===== src/rtl/mux_display_mensagens.sv =====
// mux_display_mensagens: scanned N-digit 7-segment message driver with frame-synchronous message switching.
// Define PISCAR_EN to blink the sensor-error message ("ErSn") every PERIODO_PISCA frames.
module mux_display_mensagens #(
  parameter int NUM_DIGITOS   = 4,
  parameter int DIV_VARREDURA = 50000,
  parameter int BLANK_CICLOS  = 2,
  parameter int PERIODO_PISCA = 25
) (
  input  logic                   clock,
  input  logic                   reset,
  input  logic                   habilitar,
  input  logic [1:0]             sel_mensagem,
  input  logic                   carregar,
  output logic [6:0]             segmentos,
  output logic [NUM_DIGITOS-1:0] anodos,
  output logic                   quadro_fim
);
  localparam int MX = DIV_VARREDURA > BLANK_CICLOS ? DIV_VARREDURA : (BLANK_CICLOS > 1 ? BLANK_CICLOS : 1);
  localparam int CW = MX > 1 ? $clog2(MX) : 1;
  localparam int IW = NUM_DIGITOS > 1 ? $clog2(NUM_DIGITOS) : 1;
  localparam logic [CW-1:0] D_LAST = CW'(DIV_VARREDURA - 1);
  localparam logic [CW-1:0] B_LAST = CW'(BLANK_CICLOS > 0 ? BLANK_CICLOS - 1 : 0);
  localparam logic [IW-1:0] I_LAST = IW'(NUM_DIGITOS - 1);
  localparam logic [1:0] OFF = 2'd0, BLANK = 2'd1, LIT = 2'd2;
  localparam logic [1:0] FIRST = BLANK_CICLOS == 0 ? LIT : BLANK;
  localparam logic [6:0] C_E = 7'b1001111, C_R = 7'b0000101, C_S = 7'b1011011, C_N = 7'b0010101;
  localparam logic [6:0] C_C = 7'b1001110, C_A = 7'b1110111, C_F = 7'b1000111, C_D = 7'b0000001;
  logic [1:0]    st, es, st_n, act, act_n, pend;
  logic [CW-1:0] cnt, ec, cnt_n;
  logic [IW-1:0] idx, ei, idx_n;
  logic          slot_end, frame_end, vis, show;
  logic [27:0]   msg, sh;
`ifdef PISCAR_EN
  localparam int FW = 2 * PERIODO_PISCA > 1 ? $clog2(2 * PERIODO_PISCA) : 1;
  localparam logic [FW-1:0] F_LAST = FW'(2 * PERIODO_PISCA - 1);
  logic [FW-1:0] fc;
  always_ff @(posedge clock or posedge reset)
    if (reset) fc <= '0;
    else if (frame_end) fc <= (act != 2'd1 || act_n != 2'd1 || fc == F_LAST) ? '0 : fc + 1'b1;
`endif
  // OFF behaves exactly like the first cycle of a fresh frame, so re-enable timing matches reset release
  always_comb begin
    es = st == OFF ? FIRST : st;
    ec = st == OFF ? '0 : cnt;
    ei = st == OFF ? '0 : idx;
    slot_end = es == LIT && ec == D_LAST;
    frame_end = habilitar && slot_end && ei == I_LAST;
    st_n = !habilitar ? OFF : es == BLANK ? (ec == B_LAST ? LIT : BLANK) : (slot_end ? FIRST : LIT);
    cnt_n = (!habilitar || (es == BLANK && ec == B_LAST) || slot_end) ? '0 : ec + 1'b1;
    idx_n = !habilitar ? '0 : slot_end ? (ei == I_LAST ? '0 : ei + 1'b1) : ei;
    act_n = frame_end ? (carregar ? sel_mensagem : pend) : act;
    msg = act == 2'd1 ? {C_E, C_R, C_S, C_N} : act == 2'd2 ? {C_C, C_A, C_F, C_E} :
          act == 2'd3 ? {4{C_D}} : 28'd0;
    sh = msg << (7 * ei);
`ifdef PISCAR_EN
    vis = act != 2'd1 || fc < FW'(PERIODO_PISCA);
`else
    vis = 1'b1;
`endif
    show = habilitar && es == LIT && vis;
  end
  always_ff @(posedge clock or posedge reset)
    if (reset) begin
      st <= FIRST;
      cnt <= '0;
      idx <= '0;
      act <= '0;
      pend <= '0;
      segmentos <= '0;
      anodos <= '0;
      quadro_fim <= 1'b0;
    end else begin
      st <= st_n;
      cnt <= cnt_n;
      idx <= idx_n;
      act <= act_n;
      pend <= carregar ? sel_mensagem : pend;
      segmentos <= show ? sh[27:21] : '0;
      anodos <= show ? NUM_DIGITOS'(1) << ei : '0;
      quadro_fim <= frame_end;
    end
endmodule


===== config.mk =====
export PLATFORM = ihp-sg13g2
export DESIGN_NAME = mux_display_mensagens
export DESIGN_NICKNAME = d
export VERILOG_FILES = /design/src/rtl/mux_display_mensagens.sv
export SDC_FILE = /design/constraint.sdc
export NUM_CORES = 1
export LEC_CHECK = 0
export ABC_CLOCK_PERIOD_IN_PS = 1400
export CAP_MARGIN = 40
export CORE_MARGIN = 18
export CORE_UTILIZATION = 35
export DETAILED_ROUTE_END_ITERATION = 8
export DONT_BUFFER_PORTS = 1
export GPL_ROUTABILITY_DRIVEN = 0
export SLEW_MARGIN = 5
export SYNTH_ARGS = -nofsm -noshare
export SYNTH_HDL_FRONTEND = slang
export SYNTH_SLANG_ARGS = --single-unit

===== constraint.sdc =====
create_clock -name clock -period 1.4 [get_ports clock]
set_clock_uncertainty 0.1 [all_clocks]
set_input_delay 0.28 -clock clock [delete_from_list [all_inputs] [get_ports clock]]
set_output_delay 0.28 -clock clock [all_outputs]
set_load 0.005 [all_outputs]

After elaboration in Yosys (flattened, before gate mapping) --
Cells that the tools add are included.
Word-level totals: bits in registers 36, output and inout bits 12
Operators by class: reductions and logical operators 9, shifts and indexed selects 2, muxes and demuxes 17, equality and inequality tests 8, multipliers 1, $add $sub $neg 2
Operator list (number):
- 2-to-1 mux 28 bit | 2
- 2-to-1 mux 16 bit | 2
- << shifter 28 x 5 -> 28 bit | 1
- 2-to-1 mux 22 bit | 1
- 2-to-1 mux 2 bit | 10
- adder 16 x 1 -> 16 bit (second input constant) | 1
- == test 16 x 1 -> 1 bit (second input constant) | 1
- == test 16 bit (second input constant) | 1
- == test 2 bit (second input constant) | 4
- 2-to-1 mux 7 bit | 1
- logical AND 1 bit | 5
- multiplier 3 x 2 -> 5 bit (first input constant) | 1
- == test 2 x 1 -> 1 bit (second input constant) | 2
- 2-to-1 mux 4 bit | 1
- << shifter 1 x 2 -> 4 bit (first input constant) | 1
- adder 2 x 1 -> 2 bit (second input constant) | 1
- zero test 2 bit | 1
- logical OR 1 bit | 2
- zero test 1 bit | 1

Logic depth before layout (Yosys ltp) --
Gate-level depths: netlist (run 1).
word-level depth 7, mapped depth 6

Least setup slack after synthesis (run 1) --
No wires, ideal clock.
path kind reg-to-reg, start point register cnt[4], end point register act[0], setup slack 146 ps, data required time 1178 ps, data arrival time 1033 ps, clock period less this slack 1254 ps, stages on the path, launching flop included 6, cell sequence dfrbpq_1 -> or4_1 -> nor4_2 -> nand3_1 -> nor3_2 -> mux2_1
On the way: longest elaborated chain between the ends 5
Ends and longest elaborated chain:
- start: declaration | line 29 | logic [CW-1:0] cnt, ec, cnt_n;
- start signal: assignment | line 74 | cnt <= cnt_n;
- 2-to-1 mux 16 bit | line 44 | ec = st == OFF ? '0 : cnt;
- == test 16 bit | line 46 | slot_end = es == LIT && ec == D_LAST;
- logical AND 1 bit | line 46
- logical AND 1 bit (2 in a row) | line 47 | frame_end = habilitar && slot_end && ei == I_LAST;
- named net frame_end | line 31 | logic slot_end, frame_end, vis, show;
- end signal: assignment | line 76 | act <= act_n;
- end: declaration | line 28 | logic [1:0] st, es, st_n, act, act_n, pend;
The timed path passes the listed nets, and every way through them passes these cells. A chain may end at the register's enable or synchronous reset.

Worst setup path in the final report (run 1) --
start point register cnt[11], end point register cnt[8]
On the way: longest elaborated chain between the ends 6
Ends and longest elaborated chain:
- 2-to-1 mux 16 bit (*) | line 44
- == test 16 x 1 -> 1 bit | line 49 | cnt_n = (!habilitar || (es == BLANK && ec == B_LAST) || slot_end) ? '0 : ec + 1'b1;
- logical AND 1 bit | line 49
- logical OR 1 bit | line 49
- logical OR 1 bit (*) | line 49
- 2-to-1 mux 16 bit (*) | line 49
- named net cnt_n[8] | line 29
Mark *: on every way through the listed nets, which the timed path passes. The rest lies on a longest branch.

==> results of run 1 <==
## final cells by class
cell class              count  area [um2]
clock buffers               9         131
clock inverters             5        27.2
fillers                   508        4710
inverters                   6        32.7
multi-input cells         103        1080
flip-flops and latches     35        1710
repair buffers             16         149
## synth_stat cells
cell      instances
and4_1            2
nand2b_1          1
and3_1            2
nor4_1            2
and4_2            1
and2_1            3
inv_1             6
nor3_2            1
xnor2_1           6
a22oi_1           1
nor2_1           25
buf_1             3
or4_1             1
nand2_1          10
nand4_1           7
nor4_2            1
nor2b_1           1
xor2_1           11
mux2_1            4
nor3_1            5
a21oi_1           6
dfrbpq_1         35
o21ai_1           2
nand3b_1          2
nand3_1           9
buf_8             1
## how the worst max path moves through the flow
stage	to	slack, ns	cells after the start
2_1_floorplan	act[0]$_DFFE_PP0P_	0.15	5
3_3_place_gp	cnt[14]$_DFF_PP0_	0.12	6
4_1_cts	cnt[14]$_DFF_PP0_	0.07	6
3_5_place_dp	cnt[14]$_DFF_PP0_	0.08	6
6_report	cnt[8]$_DFF_PP0_	0.06	6
5_1_grt	cnt[9]$_DFF_PP0_	-0.03	6
## stage by stage
step                TNS (ns)  hold slack, ns  utilization (%)  instance area [um2]  cells
floorplan                  0           0.193                -                 2870    148
global placement           0           0.212             37.8                 2960    159
detailed placement         0           0.216             37.8                 2960    159
CTS                        0          0.0123             39.8                 3120    173
global route         -0.0941         0.00219             39.9                 3130    174
finish                     0          0.0238             39.9                 3130    174
## registers in the layout (all words and copies together) (netlist names)
| signal | count |
|---|---|
| act | 2 |
| anodos | 4 |
| cnt | 16 |
| idx | 2 |
| pend | 2 |
| quadro_fim | 1 |
| segmentos | 6 |
| st | 2 |
## cell families after synthesis
family                 count (synthesis)  synth area share, %
flip-flops                            35                 59.8
XOR/XNOR                              17                 8.60
AND/OR/NAND/NOR                       73                 23.5
buffers and inverters                 10                 2.72
multiplexers                           4                 2.53
AO/OA/AOI/OAI                          9                 2.91
## timing repair
item	in CTS	in global routing
endpoints found under the setup margin	0	14
hold buffers	0	0
resized for setup	0	1
setup buffers	0	1
## power by group
group / switching (uW) / total (uW) / internal, uW
Combinational: 57.2 / 94.5 / 37.3
Sequential: 11.3 / 1380 / 1370
Clock: 228 / 474 / 246
## metal layers
metal | share of wire, % | GRT usage, %
Metal4 | 3.8 | 0.120
Metal5 | 0 | 0
Metal3 | 41 | 5.88
Metal2 | 55 | 10.0
## critical path, delay by kind of cell, from the launching register on
kind | cells | cell delay [ns]
buf+inv | 1 | 0.14
flops | 1 | 0.20
simple gates | 5 | 0.78
==> flow_summary.ini, run 1 <==
[hold_path]
worstHoldEndpoint = st[0]$_DFF_PP1_
worstHoldStart = habilitar
hold_class = in -> reg
hold_depth = 1

[floorplanning]
rows = 23
fp.dieH_um = 127
core-area_mm2 = 0.00785
initial_core_util_pct = 36.6
die-area_mm2 = 0.0160
well_tap_count = 0
io_pins = 18
die_w_um = 127

[critical_path]
crit_start = cnt[11]$_DFF_PP0_
crit-reg2reg-launch = cnt[11]$_DFF_PP0_
reg2reg_to = cnt[8]$_DFF_PP0_
crit_path_start_kind = flip-flop
cp.arrival_ns = 1.35
worstPathRequired_ns = 1.41
worstPathCellList = or4_1 -> nor4_2 -> nand3_1 -> nand4_1 -> buf_1 -> nor2_1
max_stage_delay_ns = 0.21
cpMaxStageDelayCell = or4_1
critPathKind = reg -> reg
crit_fanout = 5
end_kind = flip-flop
reg2reg_slack_ns = 0.06
r2r_cells = 6

[layout]
diodes = 0
drive_gt1_share_pct = 8.62
area_growth_pct = 9.23
final_common_cell = dfrbpq_1
layout_common_cells = dfrbpq_1, nor2_1, buf_1, inv_1, xor2_1
fin_nets = 177

[power_and_ir_drop]
ir_worst_vdd_uv = 2720
pwr_density_cell_mw_per_mm2 = 623
leakage_uw = 0.300
p_total_uw = 1950

[synthesis]
synth.top_cell.area_share_pct = 59.8
ys_seq_area_share_pct = 59.8
syn_inst = 148
netlist_area_mm2 = 0.00287
syn_area_per_cell_um2 = 19.4
synth_cell_types = 26
synth.ff_latch_count = 35
ys.warnings.count = 1
synth_top_area_cell = dfrbpq_1
syn-num-nets = 154
synth_area_leaders = dfrbpq_1, nor2_1, xor2_1

[clocking]
numCtsBuffers = 9
htreeDepth = 3
cts_num_sinks = 35
clk_pin_slew_ns = 0.04
cts_tree = built
clock_path_buffers = 2
clk_latency_ns = 0.22
root_buffer = buf_4

[global_route]
overflow = 0
grt_max_degree = 9
first_global_vias = 1094
grt_pass1_wl_mm = 6.65
antenna_found_initial = 0
grtUsageTotal_pct = 3.88

[routing]
drc = 0
wire_per_inst_um = 24.1
drtPass1Iterations = 4
wl_mm = 4.19
drtIter0Drc = 50
metal4WireLength_um = 157
metal2_length_mm = 2.30
dr_wl_metal3_mm = 1.73
antenna_left = 0
routed_via_density = 6.30
vias = 1097

[place]
port_buffers = 0
dp_hpwl_mm = 3.13
preCtsSetupSlack_ns = 0.0787

[timing]
worst_slack_ns = 0.0613
finalMaxSlewViolations = 0
max_freq_ghz = 0.747
relSlewSlack_pct = 89.3
tightest_slew_ns = 0.269
fin_crit_sh_pct = 95.6
period_minus_slack_ns = 1.34
hold_violations = 0
setup_viol = 0
drv_fanout = 0

[flow_run]
drv_cap = 0

[run_status]
outcome = completed
Power figures use the tool's default switching activity.
==> inputs of run 2 (changes only) <==
- HOLD_SLACK_MARGIN: unset -> 0.03
==> run 2 against run 1 <==
  * Worst setup slack better by 0.012 ns
  * Register-to-register slack about the same
  * Maximum frequency up 0.92%
  * Count of clock-buffer cells in the layout unchanged
  * Hold slack better by 0.031 ns
  * Wire length about the same
  * Die area unchanged
==> flow_summary.ini, run 2 (synthesis gave the netlist of run 1 again) <==
[global_route]
grt_pass1_wl_mm = 6.71
antenna_found_initial = 0
grt_most_used_layer = Metal2
first_global_vias = 1099
grt_max_degree = 9
overflow = 0
metal3_usage_pct = 5.95
grtUsageTotal_pct = 3.91
use_metal2_pct = 10.1
global_route.usage.metal4_pct = 0.120

[layout]
regMostFlops = cnt
diodes = 0
area_growth_pct = 10.4
final_common_cell = dfrbpq_1
largest_reg_flops = 16
drive_gt1_share_pct = 8.52
fin_area_mm2 = 0.00317
fillers = 505
layout_common_cells = dfrbpq_1, nor2_1, buf_1, inv_1, xor2_1
fin_nets = 179
top_regs = cnt (16), segmentos (6), anodos (4)

[floorplanning]
die-area_mm2 = 0.0160
io_pins = 18
well_tap_count = 0
initial_core_util_pct = 36.6
die_w_um = 127
rows = 23
fp.dieH_um = 127
core-area_mm2 = 0.00785

[routing]
vias = 1091
drc = 0
routed_via_density = 6.20
drtIter0Drc = 51
antenna_left = 0
drtPass1Iterations = 4
wire_per_inst_um = 23.8
wl_mm = 4.19

[power_and_ir_drop]
intPower_uw = 1660
p_switching_uw = 299
pwr_density_cell_mw_per_mm2 = 618
leakage_uw = 0.299
ir_worst_vdd_uv = 2730
p_comb_share_pct = 5.0
p_total_uw = 1960
swShare_pct = 15.3
pwr-share-clk_pct = 24.3
p_seq_share_pct = 70.7

[timing]
finalMaxSlewViolations = 0
worst_slack_ns = 0.0735
relSlewSlack_pct = 89.2
hold_violations = 0
period_minus_slack_ns = 1.33
setup_viol = 0
max_freq_ghz = 0.754
tightest_slew_ns = 0.272
drv_fanout = 0
fin_crit_sh_pct = 94.7
fin_tns_setup_ns = 0

[place]
preCtsSetupSlack_ns = 0.0787
dp_hpwl_mm = 3.13
port_buffers = 0
placed_area_mm2 = 0.00296

[clocking]
clk_pin_slew_ns = 0.04
cts_tree = built
htreeDepth = 3
cts_num_sinks = 35
numCtsBuffers = 9
clk_latency_ns = 0.22
root_buffer = buf_4
clock_path_buffers = 2

[run_status]
outcome = completed

[critical_path]
crit-reg2reg-launch = cnt[11]$_DFF_PP0_
reg2reg_to = cnt[8]$_DFF_PP0_
r2r_cells = 6
critPathKind = reg -> reg
crit_fanout = 5
crit_path_start_kind = flip-flop
worstPathRequired_ns = 1.41
end_kind = flip-flop
cp.arrival_ns = 1.34
reg2reg_slack_ns = 0.07

[hold_path]
hold_class = in -> reg
worstHoldEndpoint = cnt[0]$_DFF_PP0_
hold_depth = 2
worstHoldStart = habilitar

[flow_run]
drv_cap = 0
run 2: cell count changes in the layout (fill, tap and decap cells not counted), sizes merged:
cell and change:
dlygate4sd3 +2
run 2: through the flow:
step | cells | utilization (%) | hold WS (ns)
3_3_place_gp | 159 | 37.8 | 0.212
4_1_cts | 174 | 40.0 | 0.0333
6_report | 176 | 40.4 | 0.0548
2_1_floorplan | 148 | - | 0.193
3_5_place_dp | 159 | 37.8 | 0.216
5_1_grt | 176 | 40.4 | 0.0338
run 2: timing repair:
item / CTS / global route
resized for setup: 0 / 1
hold buffers: 1 / 1
endpoints found under the hold margin: 1 / 1
setup buffers: 0 / 1
setup endpoints to repair: 0 / 14
run 2: cell type report:
| class | instances | area [um2] | area share, % |
|---|---|---|---|
| Sequential cell | 35 | 1710 | 54.2 |
| Multi-Input combinational cell | 103 | 1080 | 34.1 |
| Timing Repair Buffer | 18 | 181 | 5.73 |
| Clock buffer | 9 | 131 | 4.13 |
| Inverter | 6 | 32.7 | 1.03 |
| Clock inverter | 5 | 27.2 | 0.860 |
run 2: worst max-delay path: stages, from the launching register on:
cell	delay, ns
dfrbpq_1	0.20
or4_1	0.21
nor4_2	0.18
nand3_1	0.18
nand4_1	0.15
buf_1	0.14
nor2_1	0.05
run 2: power groups by stage:
| stage | logic, uW | clock network [uW] | registers, uW |
|---|---|---|---|
| floorplan | 63.1 | 0 | 1400 |
| global placement | 89.3 | 0 | 1400 |
| detailed placement | 91.7 | 0 | 1400 |
| CTS | 93.8 | 492 | 1380 |
| global route | 109 | 543 | 1380 |
| finish | 97.3 | 477 | 1380 |
run 2: layer usage:
layer,share of wire [%],wire length [um]
Metal5,0,0
Metal4,3.7,154
Metal3,41,1740
Metal2,55,2300
run 2: how the worst max path moves through the flow:
stage                                     to               from  slack, ns  cells after the start
after global routing        cnt[9]$_DFF_PP0_  cnt[11]$_DFF_PP0_      -0.03                      6
final                       cnt[8]$_DFF_PP0_  cnt[11]$_DFF_PP0_       0.07                      6
after detailed placement   cnt[14]$_DFF_PP0_  cnt[11]$_DFF_PP0_       0.08                      6
after CTS                  cnt[14]$_DFF_PP0_  cnt[11]$_DFF_PP0_       0.07                      6
after floorplan           act[0]$_DFFE_PP0P_   cnt[4]$_DFF_PP0_       0.15                      5
after global placement     cnt[14]$_DFF_PP0_  cnt[11]$_DFF_PP0_       0.12                      6
==> inputs of run 3 (changes only) <==
- CTS_BUF_LIST: unset -> sg13g2_buf_2
- SLEW_MARGIN: 5 -> unset
==> run 3 against run 2 <==
  * Flip-flop and latch count is the same
  * Sequential power is essentially flat
  * Clock power decreased by 25%
  * Utilization is 0.62 points lower
  * Final cell count stayed put
  * Via count is 2.9% higher
  * Combinational power increased by 1%
  * Global-route usage about the same
  * Power shrank 6.4%
  * Maximum frequency is 1.0% lower
  * Highest routed layer is now Metal5
  * First-iteration DRC count is 9.8% higher
  * Wire length is 0.29% higher
==> flow_summary.ini, run 3 (synthesis gave the netlist of run 1 again) <==
[run_status]
outcome = completed

[global_route]
grt_most_used_layer = Metal2
metal3_usage_pct = 5.88
antenna_found_initial = 0
grtUsageTotal_pct = 3.94
grt_pass1_wl_mm = 6.72
grt_max_degree = 9
use_metal2_pct = 10.3
global_route.usage.metal4_pct = 0.120
overflow = 0
first_global_vias = 1104

[critical_path]
reg2reg_slack_ns = 0.06
reg2reg_to = cnt[9]$_DFF_PP0_
max_stage_delay_ns = 0.21
worstPathCellList = or4_1 -> nor4_2 -> nand3_1 -> nand4_1 -> buf_1 -> nor2_1
crit_fanout = 5
worstPathRequired_ns = 1.43
r2r_cells = 6
end_kind = flip-flop
crit-reg2reg-launch = cnt[11]$_DFF_PP0_
critPathKind = reg -> reg
crit_path_start_kind = flip-flop
cp.arrival_ns = 1.37
cpMaxStageDelayCell = dfrbpq_1
crit_start = cnt[11]$_DFF_PP0_

[place]
dp_hpwl_mm = 3.13
preCtsSetupSlack_ns = 0.0787
port_buffers = 0

[floorplanning]
io_pins = 18
initial_core_util_pct = 36.6
die_w_um = 127
die-area_mm2 = 0.0160
fp.dieH_um = 127
well_tap_count = 0
rows = 23
core-area_mm2 = 0.00785

[flow_run]
drv_cap = 0

[timing]
setup_viol = 0
period_minus_slack_ns = 1.34
drv_fanout = 0
hold_violations = 0
relSlewSlack_pct = 89.4
holdWs_ns = 0.0816
max_freq_ghz = 0.746
worst_slack_ns = 0.0600
tightest_slew_ns = 0.267
finalMaxSlewViolations = 0
fin_crit_sh_pct = 95.7

[hold_path]
hold_class = in -> reg
worstHoldStart = habilitar
worstHoldEndpoint = idx[1]$_DFF_PP0_
hold_depth = 2

[clocking]
clk_pin_slew_ns = 0.06
numCtsBuffers = 9
cts_num_sinks = 35
clk_latency_ns = 0.24
root_buffer = buf_2
cts_tree = built
clock_path_buffers = 2
htreeDepth = 3

[layout]
diodes = 0
layout_common_cells = dfrbpq_1, nor2_1, buf_1, inv_1, xor2_1
largest_reg_flops = 16
area_growth_pct = 8.67
fin_nets = 179
final_common_cell = dfrbpq_1
final_core_util_pct = 39.7
regMostFlops = cnt
drive_gt1_share_pct = 8.52
top_regs = cnt (16), segmentos (6), anodos (4)

[routing]
wl_mm = 4.20
antenna_left = 0
drc = 0
routed_via_density = 6.38
wire_per_inst_um = 23.9
vias = 1123
drtPass1Iterations = 4
drtIter0Drc = 56

[power_and_ir_drop]
leakage_uw = 0.301
ir_worst_vdd_uv = 4210
pwr_density_cell_mw_per_mm2 = 588
[run 3: cell types whose count changed in the layout (fill, tap and decap cells not counted)]
cell and delta:
buf_4 -9, buf_2 +9
[run 3: worst max-delay path by stage]
stage	depth (start not counted)	endpoint	slack, ns
6_report	6	cnt[9]$_DFF_PP0_	0.06
5_1_grt	6	cnt[9]$_DFF_PP0_	-0.03
4_1_cts	6	cnt[14]$_DFF_PP0_	0.06
3_5_place_dp	6	cnt[14]$_DFF_PP0_	0.08
3_3_place_gp	6	cnt[14]$_DFF_PP0_	0.12
2_1_floorplan	5	act[0]$_DFFE_PP0P_	0.15
[run 3: final cells by class]
cell class	count	area [um2]
multi-input combinational	103	1080
clock inverter	5	27.2
sequential	35	1710
fill	507	4730
clock buffer	9	81.6
timing repair buffer	18	181
inverter	6	32.7
[run 3: where the power goes]
group	total, uW	switching, uW	internal, uW
Combinational	98.4	58.1	40.3
Sequential	1380	11.5	1370
Clock	356	219	137
Total	1830	289	1540
[run 3: worst max-delay path: cells and delay by family, from the launching register on]
family                 cells  cell delay [ns]
buffers and inverters      1             0.14
DFF                        1             0.21
and+or+nand+nor            5             0.78
[run 3: repair_timing]
action	4_1_cts	5_1_grt
hold endpoints to repair	4	1
resized for setup	0	1
hold buffers	1	1
setup endpoints to repair	0	11
setup buffers	0	1
[run 3: stage by stage]
stage	total power, uW	TNS [ns]	instances	area, um2
after detailed placement	1490	0	159	2960
after global placement	1490	0	159	2960
final	1830	0	176	3120
after global routing	1910	-0.140	176	3120
after floorplan	1460	0	148	2870
after CTS	1850	0	174	3090
[run 3: metal layers]
| layer | part of all wire [%] | wire length [um] |
|---|---|---|
| Metal5 | 0.48 | 20 |
| Metal4 | 3.5 | 146 |
| Metal3 | 41 | 1740 |
| Metal2 | 55 | 2300 |
